`config.mk`:
```
export PLATFORM = ihp-sg13g2
export DESIGN_NAME = syscall_unit
export DESIGN_NICKNAME = d
export VERILOG_FILES = /design/src/rtl/syscall_unit.sv
export SDC_FILE = /design/constraint.sdc
export NUM_CORES = 1
export LEC_CHECK = 0
export BUFFER_PORTS_ARGS = -buffer_cell sg13g2_buf_2
export CAP_MARGIN = 10
export CORE_ASPECT_RATIO = 1.5
export CORE_UTILIZATION = 42
export CTS_CLUSTER_DIAMETER = 30
export DETAILED_ROUTE_END_ITERATION = 7
export GPL_TIMING_DRIVEN = 1
export SYNTH_ARGS = -nofsm -noshare
export SYNTH_HDL_FRONTEND = slang
export SYNTH_SLANG_ARGS = --single-unit
export TNS_END_PERCENT = 50
```
`constraint.sdc`:
```
create_clock -name clk -period 7 [get_ports clk]
set_input_delay 2.1 -clock clk [delete_from_list [all_inputs] [get_ports clk]]
set_output_delay 2.1 -clock clk [all_outputs]
set_load 0.01 [all_outputs]
```
`src/rtl/syscall_unit.sv`:
```
// Console/exit syscall engine: prints signed integers, characters and NUL-terminated
// strings over a ready/valid console port, stalling the pipeline while it works.
module syscall_unit #(
    parameter int MAX_STR_LEN = 256
) (
    input  logic        clk,
    input  logic        reset,
    input  logic        syscall_valid,
    input  logic [31:0] v0,
    input  logic [31:0] a0,
    output logic        mem_rd_en,
    output logic [31:0] mem_addr,
    input  logic [7:0]  mem_rdata,
    output logic        out_valid,
    output logic [7:0]  out_data,
    input  logic        out_ready,
    output logic        busy,
    output logic        halt,
    output logic        err_code
);

    localparam int CW = $clog2(MAX_STR_LEN + 1);

    typedef enum logic [2:0] {
        IDLE      = 3'd0,
        INT_SIGN  = 3'd1,
        INT_DIGIT = 3'd2,
        CHAR_EMIT = 3'd3,
        STR_REQ   = 3'd4,
        STR_WAIT  = 3'd5,
        HALTED    = 3'd6
    } state_t;

    state_t        state_r, state_nxt;
    logic          out_valid_r, out_valid_nxt;
    logic [7:0]    out_data_r, out_data_nxt;
    logic [31:0]   mag_r, mag_nxt;
    logic [3:0]    idx_r, idx_nxt;
    logic [3:0]    digit_r, digit_nxt;
    logic          started_r, started_nxt;
    logic          last_r, last_nxt;
    logic [31:0]   addr_r, addr_nxt;
    logic [CW-1:0] cnt_r, cnt_nxt;
    logic          rd_pend_r, rd_pend_nxt;
    logic          err_r, err_nxt;
    logic          xfer_s;
    logic          supported_s;
    logic [31:0]   pow_s;

    function automatic logic [31:0] pow10(input logic [3:0] idx);
        case (idx)
            4'd0:    pow10 = 32'd1;
            4'd1:    pow10 = 32'd10;
            4'd2:    pow10 = 32'd100;
            4'd3:    pow10 = 32'd1000;
            4'd4:    pow10 = 32'd10000;
            4'd5:    pow10 = 32'd100000;
            4'd6:    pow10 = 32'd1000000;
            4'd7:    pow10 = 32'd10000000;
            4'd8:    pow10 = 32'd100000000;
            4'd9:    pow10 = 32'd1000000000;
            default: pow10 = 32'd1;
        endcase
    endfunction

    assign xfer_s      = out_valid_r & out_ready;
    assign pow_s       = pow10(idx_r);
    assign supported_s = (v0 == 32'd1) || (v0 == 32'd4) || (v0 == 32'd11);

    assign busy      = ((state_r != IDLE) && (state_r != HALTED)) ||
                       (syscall_valid && (state_r == IDLE) && supported_s);
    assign halt      = (state_r == HALTED);
    assign mem_rd_en = (state_r == STR_REQ);
    assign mem_addr  = mem_rd_en ? addr_r : 32'd0;
    assign out_valid = out_valid_r;
    assign out_data  = out_data_r;
    assign err_code  = err_r;

    // Next-state and datapath update; a pending character drops only when transferred.
    always_comb begin
        state_nxt     = state_r;
        out_valid_nxt = out_valid_r & ~out_ready;
        out_data_nxt  = out_data_r;
        mag_nxt       = mag_r;
        idx_nxt       = idx_r;
        digit_nxt     = digit_r;
        started_nxt   = started_r;
        last_nxt      = last_r;
        addr_nxt      = addr_r;
        cnt_nxt       = cnt_r;
        rd_pend_nxt   = rd_pend_r;
        err_nxt       = 1'b0;
        case (state_r)
            IDLE: begin
                if (syscall_valid) begin
                    case (v0)
                        32'd1: begin
                            state_nxt     = INT_SIGN;
                            mag_nxt       = a0[31] ? (~a0 + 32'd1) : a0;
                            out_valid_nxt = a0[31];
                            out_data_nxt  = 8'h2D;
                            idx_nxt       = 4'd9;
                            digit_nxt     = 4'd0;
                            started_nxt   = 1'b0;
                            last_nxt      = 1'b0;
                        end
                        32'd4: begin
                            state_nxt = STR_REQ;
                            addr_nxt  = a0;
                            cnt_nxt   = '0;
                        end
                        32'd11: begin
                            state_nxt     = CHAR_EMIT;
                            out_valid_nxt = 1'b1;
                            out_data_nxt  = a0[7:0];
                        end
                        32'd10:  state_nxt = HALTED;
                        default: err_nxt   = 1'b1;
                    endcase
                end else begin
                    state_nxt = IDLE;
                end
            end
            INT_SIGN: begin
                if (!out_valid_r || xfer_s) begin
                    state_nxt = INT_DIGIT;
                end else begin
                    state_nxt = INT_SIGN;
                end
            end
            INT_DIGIT: begin
                if (out_valid_r) begin
                    if (xfer_s && last_r) begin
                        state_nxt = IDLE;
                    end else begin
                        state_nxt = INT_DIGIT;
                    end
                end else if (mag_r >= pow_s) begin
                    mag_nxt   = mag_r - pow_s;
                    digit_nxt = digit_r + 4'd1;
                end else begin
                    // Digit complete; the units digit is always printed so zero yields "0".
                    if ((digit_r != 4'd0) || started_r || (idx_r == 4'd0)) begin
                        out_valid_nxt = 1'b1;
                        out_data_nxt  = 8'h30 + {4'h0, digit_r};
                        started_nxt   = 1'b1;
                    end else begin
                        started_nxt = started_r;
                    end
                    digit_nxt = 4'd0;
                    if (idx_r == 4'd0) begin
                        last_nxt = 1'b1;
                    end else begin
                        idx_nxt = idx_r - 4'd1;
                    end
                end
            end
            CHAR_EMIT: begin
                if (xfer_s) begin
                    state_nxt = IDLE;
                end else begin
                    state_nxt = CHAR_EMIT;
                end
            end
            STR_REQ: begin
                state_nxt   = STR_WAIT;
                rd_pend_nxt = 1'b1;
            end
            STR_WAIT: begin
                if (rd_pend_r) begin
                    rd_pend_nxt = 1'b0;
                    if (mem_rdata == 8'h00) begin
                        state_nxt = IDLE;
                    end else begin
                        out_valid_nxt = 1'b1;
                        out_data_nxt  = mem_rdata;
                        cnt_nxt       = cnt_r + {{(CW-1){1'b0}}, 1'b1};
                        addr_nxt      = addr_r + 32'd1;
                    end
                end else if (xfer_s) begin
                    if (cnt_r == CW'(MAX_STR_LEN)) begin
                        state_nxt = IDLE;
                    end else begin
                        state_nxt = STR_REQ;
                    end
                end else begin
                    state_nxt = STR_WAIT;
                end
            end
            HALTED:  state_nxt = HALTED;
            default: state_nxt = IDLE;
        endcase
    end

    // State and datapath registers with synchronous reset.
    always_ff @(posedge clk) begin
        if (reset) begin
            state_r     <= IDLE;
            out_valid_r <= 1'b0;
            out_data_r  <= 8'h00;
            mag_r       <= 32'd0;
            idx_r       <= 4'd0;
            digit_r     <= 4'd0;
            started_r   <= 1'b0;
            last_r      <= 1'b0;
            addr_r      <= 32'd0;
            cnt_r       <= '0;
            rd_pend_r   <= 1'b0;
            err_r       <= 1'b0;
        end else begin
            state_r     <= state_nxt;
            out_valid_r <= out_valid_nxt;
            out_data_r  <= out_data_nxt;
            mag_r       <= mag_nxt;
            idx_r       <= idx_nxt;
            digit_r     <= digit_nxt;
            started_r   <= started_nxt;
            last_r      <= last_nxt;
            addr_r      <= addr_nxt;
            cnt_r       <= cnt_nxt;
            rd_pend_r   <= rd_pend_nxt;
            err_r       <= err_nxt;
        end
    end

endmodule

```
After elaboration in Yosys (flattened, before gate mapping)
Memories as Yosys holds them, arrays and structs flattened. A register that Yosys moved wholly into a read port is not among the register bits. Cells that the tools add are included.

Input port bits: 76. Register bits after elaboration: 97. Logic and storage cells: 153. Memories: 1. Memory bits (read-only): 480. Output and inout bits: 45.

Mux-type cells: 69. Equality and inequality tests: 27. Reduce and logical (&&, ||, !) cells: 30. $add $sub $neg: 7. Bitwise logic cells: 6. $lt $le $gt $ge: 1.

Memories: (name not given) (words 16, bits a word 30, rd ports 1, clocked after memory_dff 1, wr ports 0, RTL line 51) `case (idx)`.

Operator list (number): $mux 32 (10); $pmux 32 s2 (2); $add 32x1->32 const B (2); $eq 32x4->1 const B (2); $mux 8 (6); $mux 4 (11); $mux 9 (4); $eq 32x1->1 const B (1); $eq 32x3->1 const B (1); $ge 32x32->1 (1); $not 32->32 (1); $sub 32x32->32 (1); $ne 2x2->1 const B (12); $pmux 8 s3 (1); $pmux 3 s7 (1); $mux 3 (6); $pmux 9 s2 (1); $reduce_and 6->1 (3); $pmux 4 s2 (2); $pmux 8 s2 (1); $mux 1 (15); $pmux 3 s4 (1); $reduce_and 5->1 (2); $add 9x1->9 const B (1); 28 further kinds (52).

Depth between registers and ports, before layout
Gate-level depths: netlist (run 1).

Depth after elaboration: 7. Depth in mapped cells: 15. Mapped depth without buffers: 12.

Worst setup path before layout (run 1)
Ideal clock, no wire load.

Path kind: input port to output port. Start point: input v0[29]. End point: output busy. Required time: 4.900 ns. Buffers on the path: 1. Stages on the path: 7. Arrival: 3.017 ns. Setup slack: 1.883 ns. Cells stage by stage: nor4_1 > nand4_1 > nor3_1 > and3_1 > buf_1 > o21ai_1 > a21oi_1.

Longest elaborated chain between the ends: 5. Elaborated cells between the ends (all ways): 7. Classes of those cells: 3 x eq/ne; 4 x reduce/logical.

Ends and longest elaborated chain: from (decl) (RTL line 9) `input logic [31:0] v0,`; $eq 32x1->1 or $eq 32x3->1 (tied branches) (RTL line 68) `assign supported_s = (v0 == 32'd1) || (v0 == 32'd4) || (v0 == 32'd11);`; $logic_or 1x1->1 (RTL line 68); $logic_or 1x1->1 * (RTL line 68); $logic_and 1x1->1 * (RTL line 71) `(syscall_valid && (state_r == IDLE) && supported_s);`; $logic_or 1x1->1 * (RTL line 70) `assign busy = ((state_r != IDLE) && (state_r != HALTED)) ||`; to (decl) (RTL line 17) `output logic busy,`.

Mark *: on every way between the ends. The rest lies on a longest branch, timed or not.

Worst setup path in the final report (run 1)
Same ends and word-level chain as after synthesis.

==> results of run 1 <==
## final cells by class
| type | count | area share, % |
|---|---|---|
| flip-flops and latches | 120 | 29.6 |
| tie cells | 120 | 4.38 |
| repair buffers | 208 | 8.69 |
| multi-input cells | 982 | 48.3 |
| clock buffers | 49 | 7.57 |
| clock inverters | 8 | 0.219 |
| inverters | 47 | 1.30 |
## path summary, 6_finish.rpt
| path | startpoint | to | slack, ps | cells after the start |
|---|---|---|---|---|
| max reg2reg | mag_r[4] | pow_s[4] | 4150 | 12 |
| min | out_data[7] | out_data[7] | 300 | 2 |
| min reg2reg | out_data[7] | out_data[7] | 300 | 2 |
| max | v0[29] | busy | 1600 | 8 |
## routing by layer
metal / GRT usage, % / up-vias / share of wire, %
Metal1: - / 4912 / -
Metal2: 26.2 / 4409 / 56
Metal3: 13.2 / 281 / 39
Metal4: 0.274 / 2 / 4.8
Metal5: 0 / - / 0.033
## logic make-up (layout without fill, tap and decap cells)
| kind of cell | after synthesis | in the layout | share of synthesized area [%] |
|---|---|---|---|
| simple gates | 562 | 562 | 30.4 |
| compound gates | 350 | 350 | 21.2 |
| buf+inv | 156 | 312 | 6.65 |
| flops | 120 | 120 | 35.5 |
| xor+xnor | 66 | 66 | 5.78 |
| mux | 4 | 4 | 0.438 |
| other cells | 1 | 120 | 0.0438 |
## placed cells by master (no fill, tap or decap), types with 14 or more instances in the layout
cell / netlist / routed
sg13g2_a21oi_1: 127 / 127
sg13g2_o21ai_1: 122 / 122
sg13g2_dfrbpq_1: 120 / 120
sg13g2_tiehi: 1 / 120
sg13g2_buf_2: 8 / 120
sg13g2_nor2_1: 108 / 108
sg13g2_nand2_1: 89 / 89
sg13g2_buf_1: 97 / 88
sg13g2_nor3_1: 62 / 62
sg13g2_and2_1: 61 / 61
sg13g2_inv_1: 46 / 54
sg13g2_nand3_1: 48 / 48
sg13g2_xnor2_1: 46 / 46
sg13g2_a22oi_1: 46 / 46
sg13g2_nor2b_1: 41 / 41
sg13g2_nand2b_1: 38 / 38
sg13g2_buf_8: 1 / 33
sg13g2_a221oi_1: 26 / 26
sg13g2_a21o_1: 26 / 26
sg13g2_nor4_1: 25 / 25
sg13g2_xor2_1: 20 / 20
sg13g2_or2_1: 18 / 18
sg13g2_nand4_1: 16 / 16
sg13g2_nand3b_1: 16 / 16
sg13g2_buf_16: 0 / 16
sg13g2_or3_1: 14 / 14
## synthesized netlist by cell type, drive strengths merged (18+ instances only)
master,n
a21oi,130
a22oi,46
nand2b,39
xor2,20
nand2,89
nor4,25
a221oi,26
nor2b,43
xnor2,46
o21ai,122
inv,47
nand3,48
nor2,108
dfrbpq,120
and2,61
a21o,26
buf,109
or2,18
nor3,63
## worst reg2reg max path, stage delays in order, from the launching register on
cell and delay [ps]:
sg13g2_dfrbpq_1 190, sg13g2_nand2b_2 130, sg13g2_a221oi_1 170, sg13g2_a221oi_1 170
sg13g2_o21ai_1 350, sg13g2_a221oi_1 240, sg13g2_or3_1 240, sg13g2_a21o_1 260
sg13g2_a221oi_1 250, sg13g2_o21ai_1 190, sg13g2_buf_1 180, sg13g2_nand3b_1 180
sg13g2_nor3_1 150
## power by group through the flow
stage / registers [mW] / clock network (mW) / logic [mW]
finish: 0.929 / 0.962 / 0.0666
global route: 0.928 / 1.00 / 0.0744
CTS: 0.929 / 0.967 / 0.0658
detailed placement: 0.936 / 0 / 0.0655
global placement: 0.936 / 0 / 0.0654
floorplan: 0.936 / 0 / 0.0337
## through the flow
stage | std cells | cell area, µm² | hold WS [ps] | power, mW | worst slack (ps)
3_5_place_dp | 1477 | 18300 | 289 | 1.00 | 1580
3_3_place_gp | 1477 | 18300 | 287 | 1.00 | 1640
6_report | 1534 | 19900 | 295 | 1.96 | 1600
4_1_cts | 1534 | 19900 | 295 | 1.96 | 1570
5_1_grt | 1534 | 19900 | 312 | 2.01 | 1430
2_1_floorplan | 1378 | 17400 | 262 | 0.970 | 1880
## flip-flops by register name, summed over array words and instances (netlist names), 3 cells and up
signal,flops
addr_r,32
mag_r,32
pow_s,23
cnt_r,9
out_data,8
digit_r,4
idx_r,4
state_r,3
==> impl_metrics.xml, run 1 <==
<?xml version="1.0" encoding="UTF-8"?>
<metrics>
  <group name="synthesis">
    <metric name="ys_ff_latch" unit="">120</metric>
    <metric name="synthDistinctLibCells" unit="">36</metric>
    <metric name="synthesis.yosys.warnings" unit="">1</metric>
    <metric name="post_synth_inst_count" unit="">1259</metric>
    <metric name="synth-main-ff-cell" unit="">sg13g2_dfrbpq_1</metric>
    <metric name="synth-seq-area-share" unit="%">35.5</metric>
    <metric name="synth_area_leader_cell" unit="">sg13g2_dfrbpq_1</metric>
    <metric name="ys_top_cells_by_area" unit="">sg13g2_dfrbpq_1 (35%), sg13g2_a21oi_1 (7.0%), sg13g2_o21ai_1 (6.7%)</metric>
    <metric name="synth_largest_type_area_fraction" unit="%">35.5</metric>
    <metric name="avgSynthCellArea" unit="µm²">13.2</metric>
    <metric name="mappedNetlistArea" unit="µm²">16600</metric>
  </group>
  <group name="sta">
    <metric name="final-setup-viol-count" unit="">0</metric>
    <metric name="finalMaxSlewViolations" unit="">0</metric>
    <metric name="finalCriticalPeriod" unit="ps">5400</metric>
    <metric name="finalHoldViolCount" unit="">0</metric>
    <metric name="finalClockSkew" unit="ps">9.88</metric>
    <metric name="fmax" unit="MHz">185</metric>
    <metric name="rsz_0062_raised_after_global_routing" unit="">false</metric>
    <metric name="drv_fanout" unit="">1</metric>
    <metric name="tcrit_tclk_final" unit="%">77.2</metric>
    <metric name="finalSetupTns" unit="ps">0</metric>
    <metric name="timing_worst_slew_pin_value" unit="ps">493</metric>
    <metric name="maxSlewHeadroom" unit="%">80.3</metric>
  </group>
  <group name="drt">
    <metric name="metal3_wirelength" unit="µm">15500</metric>
    <metric name="remaining_drc_errors" unit="">0</metric>
    <metric name="wirelength" unit="µm">39400</metric>
    <metric name="route.detailed.vias_per_inst" unit="">6.26</metric>
    <metric name="detail_route_antenna_nets" unit="">0</metric>
    <metric name="detailroute.via_count" unit="">9604</metric>
    <metric name="metal4_wirelength" unit="µm">1880</metric>
    <metric name="route.layer.metal2.wl" unit="µm">22000</metric>
    <metric name="wire_per_inst" unit="µm">25.7</metric>
    <metric name="firstDrtPassIters" unit="">5</metric>
    <metric name="dr.first_iter.drc_count" unit="">616</metric>
  </group>
  <group name="power_and_ir_drop">
    <metric name="power_density" unit="nW/µm²">98.5</metric>
    <metric name="p_leak" unit="nW">1250</metric>
    <metric name="share_comb_of_total_power" unit="%">3.4</metric>
    <metric name="swShare" unit="%">16.5</metric>
    <metric name="net-switching-power" unit="mW">0.323</metric>
    <metric name="share_seq_of_total_power" unit="%">47.5</metric>
    <metric name="cellInternalPower" unit="mW">1.63</metric>
    <metric name="irDropWorstVdd" unit="V">0.00261</metric>
    <metric name="power.share.clock" unit="%">49.1</metric>
  </group>
  <group name="die">
    <metric name="floorplan.tapcells" unit="">0</metric>
    <metric name="rows" unit="">63</metric>
    <metric name="total_i_o_pin_count" unit="">121</metric>
    <metric name="floorplan.die.height" unit="µm">278</metric>
    <metric name="core_area" unit="µm²">38500</metric>
    <metric name="die-area" unit="µm²">54900</metric>
    <metric name="dieWidth" unit="µm">197</metric>
    <metric name="initial_standard_cell_utilization_of_the_core" unit="%">43.0</metric>
  </group>
  <group name="clock_tree">
    <metric name="cts.path.max_buffers" unit="">3</metric>
    <metric name="cts.repair.resized" unit="">0</metric>
    <metric name="clkSlewWorstSetupHoldPaths" unit="ps">20</metric>
    <metric name="cts_setup_buffers" unit="">0</metric>
    <metric name="cts_buffers" unit="">49</metric>
    <metric name="h_tree_depth_reported_by_cts" unit="">5</metric>
    <metric name="insertion_delay" unit="ps">370</metric>
    <metric name="cts_sinks" unit="">120</metric>
    <metric name="cts.hold.buffers_added" unit="">0</metric>
    <metric name="clock_tree.root_cell" unit="">sg13g2_buf_8</metric>
    <metric name="tritoncts" unit="">done</metric>
  </group>
  <group name="global_routing">
    <metric name="grt-ovfl-total" unit="">0</metric>
    <metric name="global_route.usage.total" unit="%">9.56</metric>
    <metric name="initial_antenna_violation_count" unit="">0</metric>
    <metric name="maximum_number_of_pins_on_one_net_before_global_route_repair" unit="">17</metric>
    <metric name="wire_length_of_the_first_global_routing_pass" unit="µm">61400</metric>
    <metric name="first_global_vias" unit="">9220</metric>
  </group>
  <group name="cells_and_area">
    <metric name="multi_input_area" unit="µm²">9590</metric>
    <metric name="seqCellArea" unit="µm²">5880</metric>
    <metric name="areaGrowthSynthToFinish" unit="%">19.9</metric>
    <metric name="post_route_cells_drive_above_1_share" unit="%">11.6</metric>
    <metric name="postLayoutCoreUtil" unit="%">51.6</metric>
    <metric name="nNetsFinal" unit="">1604</metric>
    <metric name="antenna_cells" unit="">0</metric>
    <metric name="fillCellCount" unit="">2340</metric>
  </group>
  <group name="worst_setup_path">
    <metric name="startpoint_type" unit="">input port</metric>
    <metric name="critical-path-slowest-cell" unit="">sg13g2_nor3_1</metric>
    <metric name="cp.buffers_inverters" unit="">2</metric>
    <metric name="cpPeakStageDelay" unit="ps">240</metric>
    <metric name="required" unit="ps">4900</metric>
    <metric name="worstPathCellList" unit="">buf_2, nor4_1, nand4_1, nor3_1, and3_1, o21ai_1, a21oi_1, buf_2</metric>
    <metric name="critPathKind" unit="">in -&gt; out</metric>
    <metric name="critical_path.most_common_cell" unit="">sg13g2_buf_2</metric>
    <metric name="worst_ep_arrival_time" unit="ps">3300</metric>
    <metric name="path_max_fanout" unit="">4</metric>
    <metric name="worstSetupEndpointType" unit="">output pin</metric>
    <metric name="critical_path.top_delay_family" unit="">simple AND/OR/NAND/NOR gates</metric>
  </group>
  <group name="placed_design">
    <metric name="sum_of_net_half_perimeters_after_detailed_placement" unit="µm">31600</metric>
    <metric name="gpl.final_weighted_congestion" unit="">0.532</metric>
    <metric name="placement.io_buffers" unit="">120</metric>
  </group>
  <group name="run_status">
    <metric name="violations_in_the_final_reports" unit="">fanout limit</metric>
    <metric name="outcome" unit="">finished with violations</metric>
  </group>
  <group name="job">
    <metric name="max-cap-violations" unit="">0</metric>
  </group>
  <group name="worst_hold_path">
    <metric name="hold_class" unit="">reg -&gt; reg</metric>
  </group>
</metrics>
No activity file was read; power rests on OpenSTA's default activity.
==> run 2: changes to the inputs <==
==> constraint.sdc (replaced) <==
create_clock -name clk -period 5.61 [get_ports clk]
set_input_delay 1.683 -clock clk [delete_from_list [all_inputs] [get_ports clk]]
set_output_delay 1.683 -clock clk [all_outputs]
set_load 0.01 [all_outputs]
==> impl_metrics.xml, run 2 (synthesis results as in run 1) <==
<?xml version="1.0" encoding="UTF-8"?>
<metrics>
  <group name="placed_design">
    <metric name="placement.io_buffers" unit="">120</metric>
    <metric name="gpl.final_weighted_congestion" unit="">0.532</metric>
    <metric name="pre_cts_slack" unit="ps">1060</metric>
    <metric name="sum_of_net_half_perimeters_after_detailed_placement" unit="µm">31800</metric>
  </group>
  <group name="worst_hold_path">
    <metric name="hold_class" unit="">reg -&gt; reg</metric>
    <metric name="timing.hold.worst_path_depth" unit="">2</metric>
  </group>
  <group name="worst_setup_path">
    <metric name="reg2reg_depth" unit="">12</metric>
    <metric name="worst_setup_path_startpoint" unit="">v0[29]</metric>
    <metric name="required" unit="ps">3930</metric>
    <metric name="worstSetupEndpointType" unit="">output pin</metric>
    <metric name="worst_ep_arrival_time" unit="ps">2890</metric>
    <metric name="startpoint_of_the_most_critical_register_to_register_path" unit="">mag_r[4]</metric>
    <metric name="path_max_fanout" unit="">4</metric>
    <metric name="startpoint_type" unit="">input port</metric>
    <metric name="regToRegSetupSlack" unit="ps">2610</metric>
    <metric name="critPathKind" unit="">in -&gt; out</metric>
    <metric name="crit-reg2reg-capture" unit="">mag_r[1]</metric>
    <metric name="critPathCapture" unit="">busy</metric>
  </group>
  <group name="die">
    <metric name="core_area" unit="µm²">38500</metric>
    <metric name="die-area" unit="µm²">54900</metric>
    <metric name="dieWidth" unit="µm">197</metric>
    <metric name="floorplan.die.height" unit="µm">278</metric>
    <metric name="total_i_o_pin_count" unit="">121</metric>
    <metric name="initial_standard_cell_utilization_of_the_core" unit="%">43.0</metric>
    <metric name="rows" unit="">63</metric>
    <metric name="floorplan.tapcells" unit="">0</metric>
  </group>
  <group name="global_routing">
    <metric name="grt-ovfl-total" unit="">0</metric>
    <metric name="globalRoutemetal3Util" unit="%">13.3</metric>
    <metric name="maximum_number_of_pins_on_one_net_before_global_route_repair" unit="">17</metric>
    <metric name="global_route.usage.total" unit="%">9.69</metric>
    <metric name="first_global_vias" unit="">9345</metric>
    <metric name="globalRoutemetal4Util" unit="%">0.129</metric>
    <metric name="wire_length_of_the_first_global_routing_pass" unit="µm">62100</metric>
    <metric name="grt-busiest-layer" unit="">Metal2</metric>
    <metric name="initial_antenna_violation_count" unit="">0</metric>
    <metric name="global_route_track_usage_on_metal2" unit="%">26.9</metric>
  </group>
  <group name="cells_and_area">
    <metric name="areaGrowthSynthToFinish" unit="%">20.0</metric>
    <metric name="fillCellCount" unit="">2332</metric>
    <metric name="multi_input_area" unit="µm²">9590</metric>
    <metric name="antenna_cells" unit="">0</metric>
    <metric name="nNetsFinal" unit="">1606</metric>
    <metric name="mostFrequentLayoutCells" unit="">sg13g2_a21oi_1 (127), sg13g2_o21ai_1 (122), sg13g2_dfrbpq_1 (120), sg13g2_tiehi (120), sg13g2_buf_2 (120)</metric>
    <metric name="mostFrequentLayoutCell" unit="">sg13g2_a21oi_1</metric>
    <metric name="seqCellArea" unit="µm²">5880</metric>
    <metric name="post_route_cells_drive_above_1_share" unit="%">11.6</metric>
  </group>
  <group name="sta">
    <metric name="final.setup.worst_slack" unit="ps">1040</metric>
    <metric name="finalSetupTns" unit="ps">0</metric>
    <metric name="rsz_0062_raised_after_global_routing" unit="">false</metric>
    <metric name="timing_worst_slew_pin_value" unit="ps">621</metric>
    <metric name="final-setup-viol-count" unit="">0</metric>
    <metric name="finalHoldViolCount" unit="">0</metric>
    <metric name="drv_fanout" unit="">1</metric>
    <metric name="finalCriticalPeriod" unit="ps">4570</metric>
    <metric name="fmax" unit="MHz">219</metric>
    <metric name="maxSlewHeadroom" unit="%">75.2</metric>
    <metric name="tcrit_tclk_final" unit="%">81.5</metric>
    <metric name="finalMaxSlewViolations" unit="">0</metric>
    <metric name="finalClockSkew" unit="ps">9.36</metric>
  </group>
  <group name="clock_tree">
    <metric name="cts_sinks" unit="">120</metric>
    <metric name="h_tree_depth_reported_by_cts" unit="">5</metric>
    <metric name="insertion_delay" unit="ps">370</metric>
    <metric name="cts.path.max_buffers" unit="">3</metric>
    <metric name="cts_buffers" unit="">49</metric>
    <metric name="clkSlewWorstSetupHoldPaths" unit="ps">20</metric>
    <metric name="cts.hold.buffers_added" unit="">0</metric>
    <metric name="clock_tree.root_cell" unit="">sg13g2_buf_8</metric>
    <metric name="cts_setup_buffers" unit="">0</metric>
    <metric name="cts.repair.resized" unit="">0</metric>
    <metric name="tritoncts" unit="">done</metric>
  </group>
  <group name="drt">
    <metric name="remaining_drc_errors" unit="">0</metric>
    <metric name="firstDrtPassIters" unit="">4</metric>
    <metric name="dr.first_iter.drc_count" unit="">739</metric>
    <metric name="route.layer.metal2.wl" unit="µm">22300</metric>
    <metric name="route.detailed.vias_per_inst" unit="">6.29</metric>
    <metric name="metal4_wirelength" unit="µm">2140</metric>
    <metric name="detailroute.via_count" unit="">9665</metric>
    <metric name="metal3_wirelength" unit="µm">15600</metric>
    <metric name="detail_route_antenna_nets" unit="">0</metric>
    <metric name="wire_per_inst" unit="µm">26.1</metric>
    <metric name="wirelength" unit="µm">40100</metric>
  </group>
  <group name="job">
    <metric name="max-cap-violations" unit="">0</metric>
  </group>
  <group name="power_and_ir_drop">
    <metric name="irDropWorstVdd" unit="V">0.0102</metric>
    <metric name="power_density" unit="nW/µm²">123</metric>
    <metric name="p_leak" unit="nW">1250</metric>
    <metric name="total_power" unit="mW">2.45</metric>
  </group>
  <group name="run_status">
    <metric name="outcome" unit="">finished with violations</metric>
    <metric name="violations_in_the_final_reports" unit="">fanout limit</metric>
  </group>
</metrics>
-- run 2: how the worst min path moves through the flow --
stage / end / startpoint
floorplan: last_r / last_r
global placement: out_data[7] / out_data[7]
detailed placement: last_r / last_r
CTS: out_data[7] / out_data[7]
global route: addr_r[5] / addr_r[5]
finish: out_data[7] / out_data[7]
-- run 2: area by class of cell --
type	instances	share of cell area, %
flip-flops and latches	120	29.6
repair buffers	210	8.76
tie cells	120	4.38
inverters	47	1.30
multi-input cells	982	48.2
clock buffers	49	7.56
clock inverters	8	0.219
-- run 2: per-stage QoR --
stage	hold WS, ps	util, %	area, µm²	cells
6_report	300	51.6	19900	1536
5_1_grt	315	51.6	19900	1536
4_1_cts	304	51.6	19900	1536
3_5_place_dp	284	47.6	18300	1479
3_3_place_gp	286	47.6	18300	1479
2_1_floorplan	262	-	17400	1378
-- run 2: routing by layer --
metal | vias to the layer above | share of wire, %
Metal5 | - | 0.035
Metal4 | 2 | 5.3
Metal3 | 311 | 39
Metal2 | 4445 | 56
Metal1 | 4907 | -
-- run 2: critical path: stages --
cell	delay [ps]
sg13g2_buf_2	60
sg13g2_nor4_1	200
sg13g2_nand4_1	190
sg13g2_nor3_1	240
sg13g2_and3_1	220
sg13g2_o21ai_1	90
sg13g2_a21oi_1	100
sg13g2_buf_2	100
-- run 2: power breakdown --
| group | internal [mW] | switching, mW | total, mW |
|---|---|---|---|
| Combinational | 0.0312 | 0.0522 | 0.0835 |
| Clock | 0.848 | 0.360 | 1.21 |
| Sequential | 1.16 | 0.0000907 | 1.16 |
| Total | 2.04 | 0.412 | 2.45 |
==> run 3: changes to the inputs <==
==> constraint.sdc (replaced) <==
create_clock -name clk -period 3.95 [get_ports clk]
set_input_delay 1.185 -clock clk [delete_from_list [all_inputs] [get_ports clk]]
set_output_delay 1.185 -clock clk [all_outputs]
set_load 0.01 [all_outputs]
==> impl_metrics.xml, run 3 (synthesis results as in run 1) <==
<?xml version="1.0" encoding="UTF-8"?>
<metrics>
  <group name="cells_and_area">
    <metric name="areaGrowthSynthToFinish" unit="%">20.6</metric>
    <metric name="post_route_cells_drive_above_1_share" unit="%">11.7</metric>
    <metric name="nNetsFinal" unit="">1618</metric>
    <metric name="mostFrequentLayoutCell" unit="">sg13g2_a21oi_1</metric>
    <metric name="mostFrequentLayoutCells" unit="">sg13g2_a21oi_1 (127), sg13g2_o21ai_1 (122), sg13g2_buf_2 (122)</metric>
    <metric name="antenna_cells" unit="">0</metric>
  </group>
  <group name="sta">
    <metric name="rsz_0062_raised_after_global_routing" unit="">false</metric>
    <metric name="tcrit_tclk_final" unit="%">90.4</metric>
    <metric name="finalCriticalPeriod" unit="ps">3570</metric>
    <metric name="timing_worst_slew_pin_value" unit="ps">496</metric>
    <metric name="finalClockSkew" unit="ps">7.02</metric>
    <metric name="finalMaxSlewViolations" unit="">0</metric>
    <metric name="maxSlewHeadroom" unit="%">80.2</metric>
    <metric name="fmax" unit="MHz">280</metric>
    <metric name="final-setup-viol-count" unit="">0</metric>
    <metric name="finalSetupTns" unit="ps">0</metric>
    <metric name="final.setup.worst_slack" unit="ps">378</metric>
    <metric name="drv_fanout" unit="">1</metric>
    <metric name="finalHoldViolCount" unit="">0</metric>
  </group>
  <group name="die">
    <metric name="core_area" unit="µm²">38500</metric>
    <metric name="floorplan.tapcells" unit="">0</metric>
    <metric name="initial_standard_cell_utilization_of_the_core" unit="%">43.0</metric>
    <metric name="floorplan.die.height" unit="µm">278</metric>
    <metric name="die-area" unit="µm²">54900</metric>
    <metric name="dieWidth" unit="µm">197</metric>
    <metric name="total_i_o_pin_count" unit="">121</metric>
    <metric name="rows" unit="">63</metric>
  </group>
  <group name="global_routing">
    <metric name="globalRoutemetal4Util" unit="%">0.185</metric>
    <metric name="grt-busiest-layer" unit="">Metal2</metric>
    <metric name="global_route.usage.total" unit="%">9.80</metric>
    <metric name="initial_antenna_violation_count" unit="">0</metric>
    <metric name="global_route_track_usage_on_metal2" unit="%">27.2</metric>
    <metric name="maximum_number_of_pins_on_one_net_before_global_route_repair" unit="">17</metric>
    <metric name="globalRoutemetal3Util" unit="%">13.3</metric>
    <metric name="wire_length_of_the_first_global_routing_pass" unit="µm">62600</metric>
    <metric name="grt-ovfl-total" unit="">0</metric>
    <metric name="first_global_vias" unit="">9375</metric>
  </group>
  <group name="worst_hold_path">
    <metric name="timing.hold.worst_path_depth" unit="">2</metric>
    <metric name="hold-path-endpoint" unit="">out_data[7]</metric>
    <metric name="holdCritStartpoint" unit="">out_data[7]</metric>
    <metric name="hold_class" unit="">reg -&gt; reg</metric>
  </group>
  <group name="job">
    <metric name="max-cap-violations" unit="">0</metric>
  </group>
  <group name="clock_tree">
    <metric name="cts.repair.resized" unit="">0</metric>
    <metric name="clock_tree.root_cell" unit="">sg13g2_buf_8</metric>
    <metric name="tritoncts" unit="">done</metric>
    <metric name="cts.hold.buffers_added" unit="">0</metric>
    <metric name="cts_setup_buffers" unit="">0</metric>
    <metric name="cts_buffers" unit="">49</metric>
    <metric name="insertion_delay" unit="ps">370</metric>
    <metric name="clkSlewWorstSetupHoldPaths" unit="ps">20</metric>
    <metric name="cts_sinks" unit="">120</metric>
    <metric name="cts.path.max_buffers" unit="">3</metric>
    <metric name="h_tree_depth_reported_by_cts" unit="">5</metric>
  </group>
  <group name="worst_setup_path">
    <metric name="path_max_fanout" unit="">4</metric>
    <metric name="critPathKind" unit="">in -&gt; out</metric>
    <metric name="worst_ep_arrival_time" unit="ps">2390</metric>
    <metric name="crit-reg2reg-capture" unit="">pow_s[14]</metric>
    <metric name="startpoint_of_the_most_critical_register_to_register_path" unit="">mag_r[3]</metric>
    <metric name="worstSetupEndpointType" unit="">output pin</metric>
    <metric name="startpoint_type" unit="">input port</metric>
    <metric name="required" unit="ps">2760</metric>
    <metric name="reg2reg_depth" unit="">12</metric>
    <metric name="regToRegSetupSlack" unit="ps">1140</metric>
  </group>
  <group name="drt">
    <metric name="route.detailed.vias_per_inst" unit="">6.33</metric>
    <metric name="wirelength" unit="µm">40600</metric>
    <metric name="remaining_drc_errors" unit="">0</metric>
    <metric name="detail_route_antenna_nets" unit="">0</metric>
    <metric name="firstDrtPassIters" unit="">5</metric>
    <metric name="detailroute.via_count" unit="">9799</metric>
    <metric name="dr.first_iter.drc_count" unit="">868</metric>
    <metric name="wire_per_inst" unit="µm">26.2</metric>
  </group>
  <group name="placed_design">
    <metric name="gpl.final_weighted_congestion" unit="">0.533</metric>
    <metric name="placement.io_buffers" unit="">120</metric>
    <metric name="pre_cts_slack" unit="ps">337</metric>
    <metric name="sum_of_net_half_perimeters_after_detailed_placement" unit="µm">32500</metric>
  </group>
  <group name="power_and_ir_drop">
    <metric name="power_density" unit="nW/µm²">174</metric>
    <metric name="p_leak" unit="nW">1240</metric>
    <metric name="irDropWorstVdd" unit="V">0.00246</metric>
  </group>
  <group name="run_status">
    <metric name="outcome" unit="">finished with violations</metric>
    <metric name="violations_in_the_final_reports" unit="">fanout limit</metric>
  </group>
</metrics>
## run 3: cell count changes in the layout (fill, tap and decap cells not counted)
| cell | previous run | this run |
|---|---|---|
| sg13g2_buf_1 | 90 | 99 |
| sg13g2_buf_2 | 120 | 122 |
| sg13g2_buf_8 | 33 | 34 |
## run 3: worst max-delay path by stage
stage	from	endpoint	slack [ps]
4_1_cts	v0[26]	busy	350
5_1_grt	v0[26]	busy	220
3_5_place_dp	v0[26]	mag_r[14]	340
3_3_place_gp	v0[26]	busy	390
2_1_floorplan	v0[29]	busy	660
6_report	v0[29]	busy	380
## run 3: stage by stage
stage               util, %  cell area [µm²]  hold WS (ps)  power [mW]  std cells
floorplan                 -            17400           262        1.72       1378
global placement       47.9            18400           285        1.77       1490
detailed placement     47.9            18400           290        1.78       1491
CTS                    51.9            20000           295        3.48       1548
global route           51.9            20000           321        3.56       1548
finish                 51.9            20000           293        3.48       1548
## run 3: cell type report
class                           instances  area (µm²)
Fill cell                            2339       18500
Multi-Input combinational cell        982        9590
Sequential cell                       120        5880
Timing Repair Buffer                  222        1850
Clock buffer                           49        1500
Tie cell                              120         871
Inverter                               47         258
Clock inverter                          8        43.5
## run 3: power breakdown
group          switching (mW)  total, mW  internal, mW
Sequential           0.000129       1.65          1.65
Combinational          0.0741      0.119        0.0444
Clock                   0.506       1.71          1.20
## run 3: metal layers
layer / part of all wire, % / wire length [µm] / vias up
Metal1: - / - / 4941
Metal2: 55 / 22500 / 4448
Metal3: 38 / 15600 / 402
Metal4: 6.2 / 2500 / 8
Metal5: 0.032 / 13 / -
## run 3: worst max-delay path: stages
cell and delay [ps]:
sg13g2_buf_2 60, sg13g2_nor4_1 180, sg13g2_nand4_1 200, sg13g2_nor3_1 240
sg13g2_and3_1 230, sg13g2_o21ai_1 90, sg13g2_a21oi_1 100, sg13g2_buf_2 100
